==> src/rtl/arc4_sched.sv <==
// arc4_sched: sequences the ARC4 init, ksa and prga sub-blocks over a shared
// single-port S memory, with a per-phase watchdog.
//
// Ports:
//   clk, rst                  clock and synchronous active-high reset
//   en, rdy, err              start request, ready-to-accept, watchdog abort flag
//   phase                     S memory owner: 0 none, 1 init, 2 ksa, 3 prga
//   key, key_q                key input (sampled on accepted en) and latched copy
//   init_en/ksa_en/prga_en    one-cycle start pulses to the sub-blocks
//   init_rdy/ksa_rdy/prga_rdy sub-block ready flags (high = idle or done)
//   <blk>_addr/_wrdata/_wren  per-block S memory requests
//   s_addr/s_wrdata/s_wren    S memory port, muxed by phase
module arc4_sched #(
    parameter int TIMEOUT = 16384
) (
    input  logic        clk,
    input  logic        rst,
    input  logic        en,
    output logic        rdy,
    output logic        err,
    output logic [1:0]  phase,
    input  logic [23:0] key,
    output logic [23:0] key_q,
    output logic        init_en,
    output logic        ksa_en,
    output logic        prga_en,
    input  logic        init_rdy,
    input  logic        ksa_rdy,
    input  logic        prga_rdy,
    input  logic [7:0]  init_addr,
    input  logic [7:0]  init_wrdata,
    input  logic        init_wren,
    input  logic [7:0]  ksa_addr,
    input  logic [7:0]  ksa_wrdata,
    input  logic        ksa_wren,
    input  logic [7:0]  prga_addr,
    input  logic [7:0]  prga_wrdata,
    input  logic        prga_wren,
    output logic [7:0]  s_addr,
    output logic [7:0]  s_wrdata,
    output logic        s_wren
);

    typedef enum logic [3:0] {
        ST_IDLE      = 4'd0,
        ST_INIT_GO   = 4'd1,
        ST_INIT_ARM  = 4'd2,
        ST_INIT_WAIT = 4'd3,
        ST_KSA_GO    = 4'd4,
        ST_KSA_ARM   = 4'd5,
        ST_KSA_WAIT  = 4'd6,
        ST_PRGA_GO   = 4'd7,
        ST_PRGA_ARM  = 4'd8,
        ST_PRGA_WAIT = 4'd9,
        ST_ABORT     = 4'd10
    } state_t;

    localparam logic [14:0] WD_LAST = 15'(TIMEOUT - 1);
    localparam logic [14:0] WD_MAX  = 15'h7FFF;

    state_t      state_r;
    state_t      state_s;
    logic        accept_s;
    logic        abort_s;
    logic [14:0] wd_r;
    logic        rdy_r;
    logic        err_r;
    logic [1:0]  phase_r;
    logic [23:0] key_q_r;
    logic        init_en_r;
    logic        ksa_en_r;
    logic        prga_en_r;

    // S memory owner for a given state; unknown encodings own nothing.
    function automatic logic [1:0] phase_of(input state_t st);
        case (st)
            ST_INIT_GO, ST_INIT_ARM, ST_INIT_WAIT: phase_of = 2'd1;
            ST_KSA_GO,  ST_KSA_ARM,  ST_KSA_WAIT:  phase_of = 2'd2;
            ST_PRGA_GO, ST_PRGA_ARM, ST_PRGA_WAIT: phase_of = 2'd3;
            default:                               phase_of = 2'd0;
        endcase
    endfunction

    function automatic logic is_go(input state_t st);
        is_go = (st == ST_INIT_GO) || (st == ST_KSA_GO) || (st == ST_PRGA_GO);
    endfunction

    // The watchdog only runs while a sub-block is expected to be busy.
    function automatic logic is_arm_wait(input state_t st);
        case (st)
            ST_INIT_ARM, ST_INIT_WAIT,
            ST_KSA_ARM,  ST_KSA_WAIT,
            ST_PRGA_ARM, ST_PRGA_WAIT: is_arm_wait = 1'b1;
            default:                   is_arm_wait = 1'b0;
        endcase
    endfunction

    // Next-state logic; completion is tested before the watchdog so it wins a tie.
    always_comb begin
        state_s  = state_r;
        accept_s = 1'b0;
        abort_s  = 1'b0;
        case (state_r)
            ST_IDLE, ST_ABORT: begin
                if (en) begin
                    state_s  = ST_INIT_GO;
                    accept_s = 1'b1;
                end else begin
                    state_s = state_r;
                end
            end
            ST_INIT_GO:   state_s = init_rdy ? ST_INIT_ARM : ST_INIT_GO;
            ST_INIT_ARM:  state_s = ST_INIT_WAIT;
            ST_INIT_WAIT: begin
                if (init_rdy) begin
                    state_s = ST_KSA_GO;
                end else if (wd_r == WD_LAST) begin
                    state_s = ST_ABORT;
                    abort_s = 1'b1;
                end else begin
                    state_s = ST_INIT_WAIT;
                end
            end
            ST_KSA_GO:    state_s = ksa_rdy ? ST_KSA_ARM : ST_KSA_GO;
            ST_KSA_ARM:   state_s = ST_KSA_WAIT;
            ST_KSA_WAIT: begin
                if (ksa_rdy) begin
                    state_s = ST_PRGA_GO;
                end else if (wd_r == WD_LAST) begin
                    state_s = ST_ABORT;
                    abort_s = 1'b1;
                end else begin
                    state_s = ST_KSA_WAIT;
                end
            end
            ST_PRGA_GO:   state_s = prga_rdy ? ST_PRGA_ARM : ST_PRGA_GO;
            ST_PRGA_ARM:  state_s = ST_PRGA_WAIT;
            ST_PRGA_WAIT: begin
                if (prga_rdy) begin
                    state_s = ST_IDLE;
                end else if (wd_r == WD_LAST) begin
                    state_s = ST_ABORT;
                    abort_s = 1'b1;
                end else begin
                    state_s = ST_PRGA_WAIT;
                end
            end
            default:      state_s = ST_IDLE;
        endcase
    end

    // State, watchdog and registered outputs; outputs track the next state so
    // they line up with the state they describe.
    always_ff @(posedge clk) begin
        if (rst) begin
            state_r   <= ST_IDLE;
            wd_r      <= 15'd0;
            rdy_r     <= 1'b1;
            err_r     <= 1'b0;
            phase_r   <= 2'd0;
            key_q_r   <= 24'd0;
            init_en_r <= 1'b0;
            ksa_en_r  <= 1'b0;
            prga_en_r <= 1'b0;
        end else begin
            state_r <= state_s;
            if (is_go(state_s)) begin
                wd_r <= 15'd0;
            end else if (is_arm_wait(state_r) && (wd_r != WD_MAX)) begin
                wd_r <= wd_r + 15'd1;
            end else begin
                wd_r <= wd_r;
            end
            rdy_r   <= (state_s == ST_IDLE) || (state_s == ST_ABORT);
            phase_r <= phase_of(state_s);
            if (accept_s) begin
                err_r   <= 1'b0;
                key_q_r <= key;
            end else if (abort_s) begin
                err_r   <= 1'b1;
                key_q_r <= key_q_r;
            end else begin
                err_r   <= err_r;
                key_q_r <= key_q_r;
            end
            // The pulse lands in the ARM cycle; ARM then absorbs the
            // sub-block's registered rdy drop.
            init_en_r <= (state_r == ST_INIT_GO) && init_rdy;
            ksa_en_r  <= (state_r == ST_KSA_GO)  && ksa_rdy;
            prga_en_r <= (state_r == ST_PRGA_GO) && prga_rdy;
        end
    end

    // S memory mux: only the owning block reaches the port.
    always_comb begin
        s_addr   = 8'd0;
        s_wrdata = 8'd0;
        s_wren   = 1'b0;
        case (phase_r)
            2'd1: begin
                s_addr   = init_addr;
                s_wrdata = init_wrdata;
                s_wren   = init_wren;
            end
            2'd2: begin
                s_addr   = ksa_addr;
                s_wrdata = ksa_wrdata;
                s_wren   = ksa_wren;
            end
            2'd3: begin
                s_addr   = prga_addr;
                s_wrdata = prga_wrdata;
                s_wren   = prga_wren;
            end
            default: begin
                s_addr   = 8'd0;
                s_wrdata = 8'd0;
                s_wren   = 1'b0;
            end
        endcase
    end

    assign rdy     = rdy_r;
    assign err     = err_r;
    assign phase   = phase_r;
    assign key_q   = key_q_r;
    assign init_en = init_en_r;
    assign ksa_en  = ksa_en_r;
    assign prga_en = prga_en_r;

endmodule

==> config.mk <==
export PLATFORM = ihp-sg13g2
export DESIGN_NAME = arc4_sched
export DESIGN_NICKNAME = d
export VERILOG_FILES = /design/src/rtl/arc4_sched.sv
export SDC_FILE = /design/constraint.sdc
export NUM_CORES = 1
export LEC_CHECK = 0
export ABC_AREA = 1
export BUFFER_PORTS_ARGS = -buffer_cell sg13g2_buf_1
export CAP_MARGIN = 30
export CORE_ASPECT_RATIO = 0.5
export CORE_UTILIZATION = 25
export DETAILED_ROUTE_END_ITERATION = 6
export SLEW_MARGIN = 5
export SYNTH_ARGS = -nofsm -noshare
export SYNTH_HDL_FRONTEND = slang
export SYNTH_SLANG_ARGS = --single-unit
==> constraint.sdc <==
create_clock -name clk -period 1.2 [get_ports clk]
set_input_delay 0.12 -clock clk [delete_from_list [all_inputs] [get_ports clk]]
set_output_delay 0.12 -clock clk [all_outputs]
set_load 0.005 [all_outputs]
==> ihp-sg13g2_excerpts/config.mk <==
# Some lines of ihp-sg13g2/config.mk
# The design's config.mk overrides what is set with ?=.
export DONT_USE_CELLS += \
sg13g2_lgcp_1 \
sg13g2_sighold \
sg13g2_slgcp_1 \
sg13g2_dfrbp_2
export IO_PLACER_V ?= Metal2
export IO_PLACER_H ?= Metal3
export MIN_ROUTING_LAYER    ?= Metal2
export MAX_ROUTING_LAYER    ?= Metal5
==> ihp-sg13g2_excerpts/tech.lef <==
# Some lines of ihp-sg13g2/lef/sg13g2_tech.lef
LAYER Metal2
  TYPE ROUTING ;
  DIRECTION VERTICAL ;
  PITCH 0.48 ;
  WIDTH 0.20 ;
END Metal2
LAYER Metal3
  TYPE ROUTING ;
  DIRECTION HORIZONTAL ;
  PITCH 0.42 ;
  WIDTH 0.20 ;
END Metal3
LAYER Metal4
  TYPE ROUTING ;
  DIRECTION VERTICAL ;
  PITCH 0.48 ;
  WIDTH 0.20 ;
END Metal4
LAYER Metal5
  TYPE ROUTING ;
  DIRECTION HORIZONTAL ;
  PITCH 0.42 ;
  WIDTH 0.20 ;
END Metal5
# Some lines of ihp-sg13g2/lef/sg13g2_stdcell.lef
SITE CoreSite
  CLASS CORE ;
  SIZE 0.48 BY 3.78 ;
END CoreSite
==> ihp-sg13g2_excerpts/setRC.tcl <==
# Some lines of ihp-sg13g2/setRC.tcl
# kohm/um and pF/um, for estimates until the routed wires are extracted.
set_layer_rc -layer Metal2 -resistance 2.53519E-03 -capacitance 1.69121E-04
set_layer_rc -layer Metal3 -resistance 1.54329E-03 -capacitance 1.82832E-04
set_layer_rc -layer Metal4 -resistance 6.31424E-04 -capacitance 1.66454E-04
set_layer_rc -layer Metal5 -resistance 6.84051E-04 -capacitance 8.57431E-05
set_wire_rc -signal -resistance 2.07259E-03 -capacitance 1.73072E-04
set_wire_rc -clock -resistance 2.48603E-03 -capacitance 1.44812E-04
==> ihp-sg13g2_excerpts/cells.lib <==
/* Parts of the Liberty data used for synthesis and timing (excerpt, values as in the source).
   Cells: for some kinds of gate, the type with the most total area after synthesis of run 1. Some
   cells of the worst setup path after layout of run 1 are included. Some of that path's arcs have
   their delay table, with only the index points near the path's slews and loads. Of an arc's
   conditions, only those that set its delay on the path are kept. The other tables are samples, cut
   to their first index points. Everything else is left out. */
/* ihp-sg13g2/lib/sg13g2_stdcell_typ_1p20V_25C.lib */
library (sg13g2_stdcell_typ_1p20V_25C) {
  delay_model : table_lookup;
  capacitive_load_unit (1,pf);
  leakage_power_unit : "1pW";
  time_unit : "1ns";
  voltage_unit : "1V";
  nom_temperature : 25;
  nom_voltage : 1.2;
  operating_conditions (sg13g2_stdcell_typ_1p20V_25C) {
    process : 1;
    temperature : 25;
    voltage : 1.2;
  }
  power_lut_template (POWER_7x7ds1) {
    variable_1 : input_transition_time;
    variable_2 : total_output_net_capacitance;
  }
  lu_table_template (TIMING_DELAY_7x7ds1) {
    variable_1 : input_net_transition;
    variable_2 : total_output_net_capacitance;
  }
  power_lut_template (passive_POWER_7x1ds1) {
    variable_1 : input_transition_time;
  }
  cell (sg13g2_a21oi_1) {
    area : 9.072;
    cell_leakage_power : 114.477;
    pin (Y) {
      direction : "output";
      function : "!((A1*A2)+B1)";
    }
    pin (A1) {
      direction : "input";
      capacitance : 0.00301392;
    }
    pin (A2) {
      direction : "input";
      capacitance : 0.00304949;
    }
    pin (B1) {
      direction : "input";
      capacitance : 0.00287829;
    }
  }
  cell (sg13g2_a21oi_2) {
    area : 14.5152;
    pin (Y) {
      direction : "output";
      function : "!((A1*A2)+B1)";
      timing () {
        related_pin : "B1";
        timing_sense : negative_unate;
        timing_type : combinational;
        when : "(A1 * !A2)";
        cell_rise (TIMING_DELAY_7x7ds1) {
          index_1 ("0.0186, 0.0966");
          index_2 ("0.001, 0.0468, 0.078");
          values ( \
            "0.0401992, 0.177198, 0.267732", \
            "0.0660543, 0.212434, 0.303201" \
          );
        }
      }
    }
    pin (A1) {
      direction : "input";
      capacitance : 0.00581304;
    }
    pin (A2) {
      direction : "input";
      capacitance : 0.00608028;
    }
    pin (B1) {
      direction : "input";
      capacitance : 0.00564011;
    }
  }
  cell (sg13g2_dfrbpq_1) {
    area : 48.9888;
    cell_leakage_power : 510.516;
    pin (Q) {
      direction : "output";
      function : "IQ";
    }
    pin (CLK) {
      direction : "input";
      capacitance : 0.00276968;
      internal_power () {
        rise_power (passive_POWER_7x1ds1) {
          index_1 ("0.0186, 0.0966");
          values ( \
            "0.0110468, 0.0106605" \
          );
        }
      }
    }
    pin (D) {
      direction : "input";
      capacitance : 0.00141962;
    }
    pin (RESET_B) {
      direction : "input";
      capacitance : 0.00508666;
    }
    ff (IQ,IQN) {
      clear : "RESET_B'";
      clocked_on : "CLK";
      next_state : "D";
    }
  }
  cell (sg13g2_dfrbpq_2) {
    area : 50.8032;
    pin (Q) {
      direction : "output";
      function : "IQ";
      timing () {
        related_pin : "CLK";
        timing_sense : non_unate;
        timing_type : rising_edge;
        cell_fall (TIMING_DELAY_7x7ds1) {
          index_1 ("0.0186, 0.0966");
          index_2 ("0.001, 0.0468, 0.078");
          values ( \
            "0.166796, 0.229169, 0.264228", \
            "0.204373, 0.266674, 0.301771" \
          );
        }
      }
    }
    pin (CLK) {
      direction : "input";
      capacitance : 0.00277906;
    }
    pin (D) {
      direction : "input";
      capacitance : 0.00142328;
    }
    pin (RESET_B) {
      direction : "input";
      capacitance : 0.00513072;
    }
    ff (IQ,IQN) {
      clear : "RESET_B'";
      clocked_on : "CLK";
      next_state : "D";
    }
  }
  cell (sg13g2_inv_1) {
    area : 5.4432;
    cell_leakage_power : 63.0032;
    pin (Y) {
      direction : "output";
      function : "!(A)";
    }
    pin (A) {
      direction : "input";
      capacitance : 0.00286745;
    }
  }
  cell (sg13g2_nand2_1) {
    area : 7.2576;
    cell_leakage_power : 81.2456;
    pin (Y) {
      direction : "output";
      function : "!(A*B)";
      internal_power () {
        related_pin : "B";
        rise_power (POWER_7x7ds1) {
          index_1 ("0.0186, 0.0966");
          index_2 ("0.001, 0.0234, 0.039");
          values ( \
            "0.00191815, 0.00206323, 0.00203896", \
            "0.00176814, 0.00192937, 0.00193448" \
          );
        }
      }
    }
    pin (A) {
      direction : "input";
      capacitance : 0.00288593;
    }
    pin (B) {
      direction : "input";
      capacitance : 0.00297812;
    }
  }
  cell (sg13g2_nand3b_1) {
    area : 12.7008;
    pin (Y) {
      direction : "output";
      function : "!(!A_N*B*C)";
      timing () {
        related_pin : "A_N";
        timing_sense : positive_unate;
        timing_type : combinational;
        cell_rise (TIMING_DELAY_7x7ds1) {
          index_1 ("0.0186, 0.0966");
          index_2 ("0.001, 0.0234, 0.039");
          values ( \
            "0.0549079, 0.1195, 0.162832", \
            "0.088347, 0.153572, 0.19705" \
          );
        }
      }
    }
    pin (A_N) {
      direction : "input";
      capacitance : 0.00222256;
    }
    pin (B) {
      direction : "input";
      capacitance : 0.00297309;
    }
    pin (C) {
      direction : "input";
      capacitance : 0.00298984;
    }
  }
  cell (sg13g2_nor2b_1) {
    area : 9.072;
    pin (Y) {
      direction : "output";
      function : "!(A+!B_N)";
      timing () {
        related_pin : "A";
        timing_sense : negative_unate;
        timing_type : combinational;
        cell_fall (TIMING_DELAY_7x7ds1) {
          index_1 ("0.0186, 0.0966, 0.174");
          index_2 ("0.001, 0.0234");
          values ( \
            "0.0218649, 0.0737125", \
            "0.0430792, 0.119788", \
            "0.0544813, 0.15415" \
          );
        }
      }
    }
    pin (A) {
      direction : "input";
      capacitance : 0.00292348;
    }
    pin (B_N) {
      direction : "input";
      capacitance : 0.00226593;
    }
  }
  cell (sg13g2_o21ai_1) {
    area : 9.072;
    cell_leakage_power : 126.64;
    pin (Y) {
      direction : "output";
      function : "!((A1+A2)*B1)";
    }
    pin (A1) {
      direction : "input";
      capacitance : 0.00337155;
    }
    pin (A2) {
      direction : "input";
      capacitance : 0.0033406;
    }
    pin (B1) {
      direction : "input";
      capacitance : 0.00320963;
    }
  }
}
# Use of the excerpt's cells after synthesis of run 1
# synth_cells_by_type
cell	count	area_um2
dfrbpq_1	50	2449.4
nand2_1	87	631.4
a21oi_1	40	362.9
inv_1	51	277.6
o21ai_1	26	235.9
nor2b_1	12	108.9
a21oi_2	2	29.0
nand3b_1	2	25.4
other types (19)	112	1079.6
all cells	382	5200.1

# Cell delays on the worst setup path of the routed design of run 1
# Loads are pin plus wire capacitance. Wire resistance can move a delay away from a plain table lookup.
# layout_path_start
path_kind	reg-to-reg
launch_clk_at_ns	0.1746
# layout_arcs
cell	pins	edges	input_wire_delay_ns	input_slew_ns	output_load_pF	arc_delay_ns
dfrbpq_2	CLK->Q	rise->fall	0.0000	0.0304	0.0341	0.2168
nand2_2	A->Y	fall->rise	0.0010	0.0650	0.0173	0.0600
nand3b_1	A_N->Y	rise->rise	0.0001	0.0527	0.0147	0.1092
nand2_1	B->Y	rise->fall	0.0003	0.0802	0.0120	0.1051
nor2b_2	A->Y	fall->rise	0.0002	0.0826	0.0100	0.0768
nand3_1	B->Y	rise->fall	0.0001	0.0672	0.0071	0.1077
a21oi_2	B1->Y	fall->rise	0.0001	0.0834	0.0117	0.0954
nand2_2	A->Y	rise->fall	0.0002	0.0803	0.0099	0.0669
o21ai_1	A1->Y	fall->rise	0.0001	0.0501	0.0107	0.1467
buf_4	A->X	rise->rise	0.0001	0.1379	0.0528	0.1712
nor2b_1	A->Y	rise->fall	0.0012	0.0702	0.0032	0.0425
# layout_capture
arrival_time_ns	1.3762
required_ns	1.2601
path_slack_ns	-0.1161

==> results.cfg, run 1 <==
[finish]
nets = 744
layout.cells.non_filler = 668
final_common_cell = buf_1
drive_above_1_share_pct = 15.0
syn_to_final_growth_pct = 47.8
antenna_cells = 0
most-common-layout-cells = buf_1 (211), nand2_1 (76), inv_1 (54)
post-route-util_pct = 38.4

[yosys]
ys_warn_count = 1
syn-cell-area_um2 = 5200
ys_types = 27
ys_ff_latch = 50
yosysSeqAreaShare_pct = 47.1
avgSynthCellArea_um2 = 13.6
synth_ff_type = dfrbpq_1
syn_inst = 382

[placement]
dp_cells = 629
dp.final_hpwl_um = 10500
globalplace.congestion = 0.607
io_buffers = 128

[critical_path]
crit_buf_inv = 1
regToRegStartpoint = state_r[1]$_SDFF_PP0_
max_stage_delay_ns = 0.22
timing.rr.end = wd_r[10]$_SDFFE_PP0P_
cp.arrival_ns = 1.38
r2r_setup_slack_ns = -0.12
cp_top_family = simple AND/OR/NAND/NOR gates
start_kind = flop
worstPathMaxFanout = 8
rr_worst_depth = 10
path_class = reg -> reg
end_kind = flop
crit_chain = nand2_2, nand3b_1, nand2_1, nor2b_2, nand3_1, a21oi_2, nand2_2, o21ai_1, buf_4, nor2b_1
critical_path.slowest_cell = dfrbpq_2
required_ns = 1.26
crit_top_cell = nand2_2

[timing]
min_period_over_period_pct = 110
max_freq_ghz = 0.760
fin_ws_ns = -0.116
min_period_ns = 1.32
fin_skew_ns = 0.00409
tightest_slew_ns = 0.188
grt_setup_unrepaired = yes
fanout_violations = 0
setup_viol = 31
finalHoldViolations = 0
drv_slew = 0
relSlewSlack_pct = 92.5
holdWs_ns = 0.144

[routing]
wire_per_inst_um = 19.6
firstDrtPassIters = 4
drt_wl_total_um = 13100
antenna_left = 0
wl_metal3_um = 5550
wl_metal2_um = 7210
vias_per_cell = 4.80
top_layer = Metal4
detail_route.iter0.violations = 126
drc = 0
via_count = 3209
wl_metal4_um = 321

[global_route]
grt_overflow = 0
grt.total_usage_pct = 5.26
grt_pass1_vias = 3197
grt_pass1_wl_um = 20300
grt_max_degree = 9
antenna_found_initial = 0

[floorplanning]
start_util_pct = 26.0
rows = 26
dieArea_um2 = 32700
core_area_um2 = 20000
fp.dieW_um = 239
ios = 129
tapCellCount = 0
die_h_um = 137

[status]
violations = setup timing
outcome = finished, violations left

[clocking]
clock_latency_ns = 0.18
cts.path.max_buffers = 2
cts_num_sinks = 50
cts-root-buf = buf_8
cts_made_buffers = 9
path_clk_slew_ns = 0.03
htreeDepth = 3
cts_hold_buf = 0
cts_tree = done

[hold_path]
min_from = key[1]
hold_depth = 3
holdPathEnd = key_q[1]$_SDFFE_PP0P_
worst_hold_path_type = in -> reg

[power_and_ir_drop]
leakagePower_uw = 0.803
power_density_nw_per_um2 = 613
peakVddDrop_mv = 12.2

[run]
max_cap_violations = 0
## flip-flops by register name, indices dropped and copies added (netlist names), 2 cells and up
signal and count:
key_q 24, wd_r 15, state_r 4, phase 2
## logic make-up (layout without fill, tap and decap cells)
group	Yosys count	after routing	share of synthesized area (%)
flops	50	50	47.1
compound gates	68	68	12.1
simple gates	191	191	31.4
other cells	1	50	0.140
buf+inv	67	304	7.92
xor+xnor	5	5	1.40
## final cells by class
class                           instances  area (µm²)
Fill cell                            1300       12300
Sequential cell                        50        2460
Multi-Input combinational cell        264        2440
Timing Repair Buffer                  234        1860
Tie cell                               50         363
Inverter                               54         308
Clock buffer                           10         220
Clock inverter                          6        32.7
## metrics by stage
step	cell area [µm²]	total power (µW)	TNS [ns]	setup WS, ns
after detailed placement	7040	3620	-1.29	-0.106
after global placement	7040	3610	-0.914	-0.0736
after CTS	7470	4690	-1.29	-0.0897
after floorplan	5560	3120	-0.677	-0.0690
final	7690	4710	-2.04	-0.116
after global routing	7690	4970	-7.02	-0.261
## cells in the mapped netlist, types with 4 or more instances
master | n | area (µm²)
dfrbpq_1 | 50 | 2450
inv_1 | 51 | 278
nand2_1 | 87 | 631
nand2_2 | 4 | 43.5
nor2_2 | 16 | 174
a21oi_1 | 40 | 363
nand3_1 | 32 | 290
buf_1 | 11 | 79.8
nor3_1 | 4 | 36.3
nor2b_1 | 12 | 109
nand2b_1 | 7 | 63.5
nor2_1 | 15 | 109
o21ai_1 | 26 | 236
## metal layers
layer | vias up | GRT usage, %
Metal1 | 1776 | -
Metal2 | 1375 | 13.4
Metal3 | 58 | 8.07
Metal4 | 0 | 0.174
Metal5 | - | 0
## worst max path at each step
| stage | startpoint | end | slack, ns | cells past startpoint |
|---|---|---|---|---|
| 3_3_place_gp | state_r[2]$_SDFF_PP0_ | wd_r[13]$_SDFFE_PP0P_ | -0.07 | 11 |
| 2_1_floorplan | wd_r[4]$_SDFFE_PP0P_ | wd_r[0]$_SDFFE_PP0P_ | -0.07 | 10 |
| 6_report | state_r[1]$_SDFF_PP0_ | wd_r[10]$_SDFFE_PP0P_ | -0.12 | 10 |
| 4_1_cts | wd_r[2]$_SDFFE_PP0P_ | wd_r[10]$_SDFFE_PP0P_ | -0.09 | 10 |
| 5_1_grt | state_r[1]$_SDFF_PP0_ | wd_r[10]$_SDFFE_PP0P_ | -0.26 | 10 |
| 3_5_place_dp | wd_r[4]$_SDFFE_PP0P_ | phase[1]$_SDFF_PP0_ | -0.11 | 13 |
## worst register-to-register path, stage by stage (launching register included)
cell and delay [ns]:
dfrbpq_2 0.22, nand2_2 0.06, nand3b_1 0.11, nand2_1 0.11, nor2b_2 0.08, nand3_1 0.11, a21oi_2 0.10, nand2_2 0.07
o21ai_1 0.15, buf_4 0.17, nor2b_1 0.04
## power by group
part | switching, µW | internal (µW) | total, µW
clock | 429 | 576 | 1010
combinational | 582 | 498 | 1080
sequential | 74.7 | 2550 | 2630
## repair_timing
item / in CTS / in global routing
resized for setup: 18 / 38
setup endpoints to repair: 29 / 49
pin swaps: 11 / 23
setup buffers: 16 / 12
Power figures use the tool's default switching activity.
==> inputs of run 2 (changes only) <==
--- a/config.mk
+++ b/config.mk
@@ -11,6 +11,8 @@
 export CORE_ASPECT_RATIO = 0.5
 export CORE_UTILIZATION = 25
 export DETAILED_ROUTE_END_ITERATION = 6
+export HOLD_SLACK_MARGIN = 0.05
+export REMOVE_ABC_BUFFERS = 1
 export SLEW_MARGIN = 5
 export SYNTH_ARGS = -nofsm -noshare
 export SYNTH_HDL_FRONTEND = slang
==> run 2 against run 1 <==
Effect of this change:
- the flow still finishes with violations (setup timing)
- via count grew 3.8%
- clock power barely moved
- first-iteration DRC count is 87% higher
- highest routed layer unchanged
==> results.cfg, run 2 (synthesis gave the netlist of run 1 again) <==
[routing]
antenna_left = 0
drc = 0
vias_per_cell = 4.74
detail_route.iter0.violations = 236
wl_metal3_um = 4630
wl_metal2_um = 8500
wl_metal4_um = 464
via_count = 3332
drt_wl_total_um = 13600
wire_per_inst_um = 19.3
firstDrtPassIters = 5

[timing]
max_freq_ghz = 0.737
relSlewSlack_pct = 91.9
finalHoldViolations = 0
min_period_over_period_pct = 113
min_period_ns = 1.36
fin_skew_ns = 0.00336
tightest_slew_ns = 0.203
fanout_violations = 0
setup_tns_ns = -2.62
fin_ws_ns = -0.157
drv_slew = 0
grt_setup_unrepaired = yes
setup_viol = 41

[clocking]
cts_made_buffers = 9
path_clk_slew_ns = 0.03
cts.path.max_buffers = 2
cts_hold_buf = 0
cts_tree = done
clock_latency_ns = 0.18
cts_num_sinks = 50
htreeDepth = 3
cts-root-buf = buf_8

[placement]
globalplace.congestion = 0.521
io_buffers = 128
dp.final_hpwl_um = 10600
pre_cts_ws_ns = -0.161

[floorplanning]
dieArea_um2 = 32700
start_util_pct = 26.0
rows = 26
tapCellCount = 0
die_h_um = 137
fp.dieW_um = 239
ios = 129
core_area_um2 = 20000

[global_route]
grt.total_usage_pct = 5.44
grt_overflow = 0
antenna_found_initial = 0
grt_pass1_wl_um = 21000
grt_max_degree = 9
grt_pass1_vias = 3274

[critical_path]
crit_buf_inv = 4
start_kind = flop
cp.arrival_ns = 1.42
cp_top_family = simple AND/OR/NAND/NOR gates
crit_chain = nand2_2, nand3b_1, buf_1, nand3_1, nor2_1, nor2b_2, nand2_2, o21ai_1, buf_2, buf_8, buf_8, nor2_2
end_kind = flop
required_ns = 1.26
worstPathMaxFanout = 8
critical_path.slowest_cell = dfrbpq_2
path_class = reg -> reg
max_stage_delay_ns = 0.22

[power_and_ir_drop]
power_density_nw_per_um2 = 624
peakVddDrop_mv = 7.96
leakagePower_uw = 0.777

[finish]
syn_to_final_growth_pct = 60.2
nets = 780
multi_input_area_um2 = 2490
largest_register_ffs = 24
ff_latch_area_um2 = 2470
antenna_cells = 0
final_common_cell = buf_1
drive_above_1_share_pct = 17.1
n_fill_cell = 1262
most-common-layout-cells = buf_1 (240), nand2_1 (77), inv_1 (53)

[status]
outcome = finished, violations left
violations = setup timing

[run]
max_cap_violations = 0

[hold_path]
worst_hold_path_type = in -> reg
run 2: changes by cell type in the layout (fill, tap and decap cells not counted), moves of 3 or more:
cell | previous run | this run
buf_1 | 211 | 240
a21oi_1 | 36 | 28
a21oi_2 | 6 | 14
buf_4 | 8 | 0
buf_8 | 14 | 22
buf_16 | 0 | 7
dfrbpq_1 | 43 | 40
dfrbpq_2 | 7 | 10
run 2: worst paths after layout:
kind	startpoint	endpoint	slack (ns)	cells after the start
worst max-delay path	state_r[0]$_SDFF_PP0_	wd_r[8]$_SDFFE_PP0P_	-0.16	12
worst min-delay path	key[8]	key_q[8]$_SDFFE_PP0P_	0.14	3
worst max register to register	state_r[0]$_SDFF_PP0_	wd_r[8]$_SDFFE_PP0P_	-0.16	12
worst min register to register	key_q[16]$_SDFFE_PP0P_	key_q[16]$_SDFFE_PP0P_	0.28	2
run 2: power breakdown:
| part | internal, µW | switching (µW) | total (µW) |
|---|---|---|---|
| Combinational | 882 | 681 | 1560 |
| Clock | 568 | 443 | 1010 |
| Sequential | 2550 | 73.8 | 2620 |
run 2: layout make-up:
class | count | area share, %
Clock inverter | 6 | 0.392
Tie cell | 50 | 4.36
Multi-Input combinational cell | 264 | 29.9
Clock buffer | 9 | 2.55
Sequential cell | 50 | 29.6
Inverter | 54 | 3.68
Timing Repair Buffer | 270 | 29.5
run 2: tightest hold or removal path, cell delays in order:
cell	delay (ns)
buf_1	0.05
o21ai_1	0.08
a21oi_1	0.03
run 2: what timing repair did:
item / in CTS / in global routing
setup buffers: 24 / 15
pin swaps: 20 / 28
endpoints found under the setup margin: 44 / 50
gates resized for setup: 45 / 49
run 2: layer usage:
metal   global-route usage, %  share of wire (%)  vias to the layer above
Metal1                      -                  -                     1850
Metal2                   15.9                 63                     1411
Metal3                   6.71                 34                       71
Metal4                  0.281                3.4                        0
Metal5                      0                  0                        -
run 2: metrics by stage:
step	std cells	total power (µW)	hold slack (ns)	utilization, %	instance area [µm²]
2_1_floorplan	418	3070	0.176	-	5440
3_3_place_gp	651	3660	0.273	36.1	7220
3_5_place_dp	653	3690	0.277	36.2	7240
4_1_cts	692	4960	0.133	39.6	7930
5_1_grt	703	5470	0.132	41.7	8330
6_report	703	5200	0.144	41.7	8330
==> inputs of run 3 (changes only) <==
--- a/config.mk
+++ b/config.mk
@@ -6,12 +6,16 @@
 export NUM_CORES = 1
 export LEC_CHECK = 0
 export ABC_AREA = 1
-export BUFFER_PORTS_ARGS = -buffer_cell sg13g2_buf_1
 export CAP_MARGIN = 30
+export CELL_PAD_IN_SITES_DETAIL_PLACEMENT = 0
+export CELL_PAD_IN_SITES_GLOBAL_PLACEMENT = 1
 export CORE_ASPECT_RATIO = 0.5
+export CORE_MARGIN = 25
 export CORE_UTILIZATION = 25
 export DETAILED_ROUTE_END_ITERATION = 6
+export DONT_BUFFER_PORTS = 1
 export HOLD_SLACK_MARGIN = 0.05
+export PLACE_DENSITY_LB_ADDON = 0.1
 export REMOVE_ABC_BUFFERS = 1
 export SLEW_MARGIN = 5
 export SYNTH_ARGS = -nofsm -noshare
==> run 3 against run 2 <==
Effect of this change:
- die area increased by 18%
- power shrank 7.6%
- the run still ends with setup timing unresolved
- combinational power decreased by 28%
- sequential share of layout area rose by 5.5 points
- wire length shrank 1.9%
- sequential power up 2%
- non-clock buffer count shrank 159
- register-to-register slack gained 0.02 ns
- final cell count down 23%
- global-route usage is 0.93 points lower
- utilization decreased by 6.6 points
- hold slack worse by 0.064 ns
- critical endpoint is now wd_r[4]$_SDFFE_PP0P_
==> results.cfg, run 3 (synthesis gave the netlist of run 1 again) <==
[placement]
globalplace.congestion = 0.632
io_buffers = 0
pre_cts_ws_ns = -0.253
dp.final_hpwl_um = 11200
dp_cells = 503

[hold_path]
holdPathEnd = key_q[20]$_SDFFE_PP0P_
min_from = key[20]
worst_hold_path_type = in -> reg
hold_depth = 2

[finish]
layout.cells.non_filler = 544
syn_to_final_growth_pct = 34.7
most-common-layout-cells = buf_1 (82), nand2_1 (80), inv_1 (55)
drive_above_1_share_pct = 18.2
largest_register_ffs = 24
nets = 621
final_common_cell = buf_1
ff_latch_area_um2 = 2460
n_fill_cell = 1352
multi_input_area_um2 = 2430
antenna_cells = 0

[critical_path]
required_ns = 1.26
crit_chain = buf_2, nor2b_2, nand2_2, nor2b_2, nand3_1, buf_2, nor3_2, nor2b_2, nand2_2, o21ai_1, buf_2, buf_8, nor2_2
crit_buf_inv = 4
end_kind = flop
r2r_setup_slack_ns = -0.14
path_class = reg -> reg
start_kind = flop
worstPathMaxFanout = 7
cp.arrival_ns = 1.40
critical_path.slowest_cell = dfrbpq_1
timing.rr.end = wd_r[4]$_SDFFE_PP0P_
rr_worst_depth = 13
cp_top_family = simple AND/OR/NAND/NOR gates
max_stage_delay_ns = 0.19
regToRegStartpoint = wd_r[4]$_SDFFE_PP0P_

[timing]
holdWs_ns = 0.0798
setup_viol = 29
fanout_violations = 0
finalHoldViolations = 0
tightest_slew_ns = 0.172
fin_ws_ns = -0.141
min_period_ns = 1.34
max_freq_ghz = 0.746
fin_skew_ns = 0.00366
relSlewSlack_pct = 93.1
min_period_over_period_pct = 112
grt_setup_unrepaired = yes
drv_slew = 0

[routing]
drt_wl_total_um = 13300
detail_route.iter0.violations = 100
wire_per_inst_um = 24.5
firstDrtPassIters = 4
antenna_left = 0
via_count = 2740
drc = 0
wl_metal2_um = 6090
wl_metal4_um = 75
wl_metal3_um = 7160
vias_per_cell = 5.04

[power_and_ir_drop]
peakVddDrop_mv = 7.95
leakagePower_uw = 0.840
power_density_nw_per_um2 = 686
total_power_uw = 4810

[global_route]
grt_max_degree = 9
globalRoutemetal2Util_pct = 9.39
grtUsagemetal4_pct = 0
grt_use_metal3_pct = 8.70
grt_pass1_wl_um = 19700
grt.total_usage_pct = 4.52
grt_pass1_vias = 2785
grt_overflow = 0
antenna_found_initial = 0
grt.busiest_layer = Metal2

[clocking]
cts.path.max_buffers = 2
clock_latency_ns = 0.18
cts_tree = done
path_clk_slew_ns = 0.03
cts_num_sinks = 50
cts-root-buf = buf_8
htreeDepth = 3
cts_made_buffers = 9

[floorplanning]
ios = 129
core_area_um2 = 20000
fp.dieW_um = 254
rows = 26
dieArea_um2 = 38600
start_util_pct = 26.0
tapCellCount = 0
die_h_um = 152

[run]
max_cap_violations = 0

[status]
violations = setup timing
outcome = finished, violations left
run 3: stage by stage:
stage                     util [%]  setup TNS, ns  instance area, µm²
after CTS                     32.8          -2.91                6560
after global placement        30.5          -6.39                6100
after floorplan                  -         -24.28                5440
after detailed placement      30.5          -6.43                6100
after global routing          35.0          -7.52                7000
final                         35.0          -2.34                7000
run 3: metal layers:
| layer | vias up | part of all wire [%] |
|---|---|---|
| Metal5 | - | 0 |
| Metal4 | 0 | 0.56 |
| Metal3 | 16 | 54 |
| Metal2 | 1203 | 46 |
| Metal1 | 1521 | - |
run 3: layout make-up:
cell class,count,area share (%)
Timing Repair Buffer,111,17.1
Clock inverter,6,0.466
Multi-Input combinational cell,264,34.7
Sequential cell,50,35.1
Tie cell,50,5.18
Inverter,54,4.33
Clock buffer,9,3.03
run 3: worst max-delay path by stage:
stage / from / endpoint / slack (ns) / cells past startpoint
CTS: wd_r[6]$_SDFFE_PP0P_ / wd_r[4]$_SDFFE_PP0P_ / -0.18 / 12
finish: wd_r[4]$_SDFFE_PP0P_ / wd_r[4]$_SDFFE_PP0P_ / -0.14 / 13
global route: wd_r[2]$_SDFFE_PP0P_ / wd_r[4]$_SDFFE_PP0P_ / -0.26 / 14
global placement: wd_r[3]$_SDFFE_PP0P_ / phase[0]$_SDFF_PP0_ / -0.29 / 12
floorplan: state_r[1]$_SDFF_PP0_ / wd_r[10]$_SDFFE_PP0P_ / -0.88 / 10
detailed placement: wd_r[3]$_SDFFE_PP0P_ / phase[0]$_SDFF_PP0_ / -0.25 / 12
run 3: worst register-to-register path, stage by stage (launching register included):
cell      delay, ns
dfrbpq_1       0.19
buf_2          0.09
nor2b_2        0.11
nand2_2        0.06
nor2b_2        0.07
nand3_1        0.10
buf_2          0.10
nor3_2         0.09
nor2b_2        0.06
nand2_2        0.04
o21ai_1        0.05
buf_2          0.11
buf_8          0.10
nor2_2         0.05
run 3: what timing repair did:
action                                 CTS  global route
hold buffers                             1             0
resized for setup                       35            41
setup endpoints to repair               42            57
setup buffers                           15            15
endpoints found under the hold margin    6             0
pin swaps                                9            22
run 3: power by group:
part	total [µW]	switching (µW)	internal [µW]
logic	1120	518	603
registers	2680	130	2550
clock network	1000	435	567
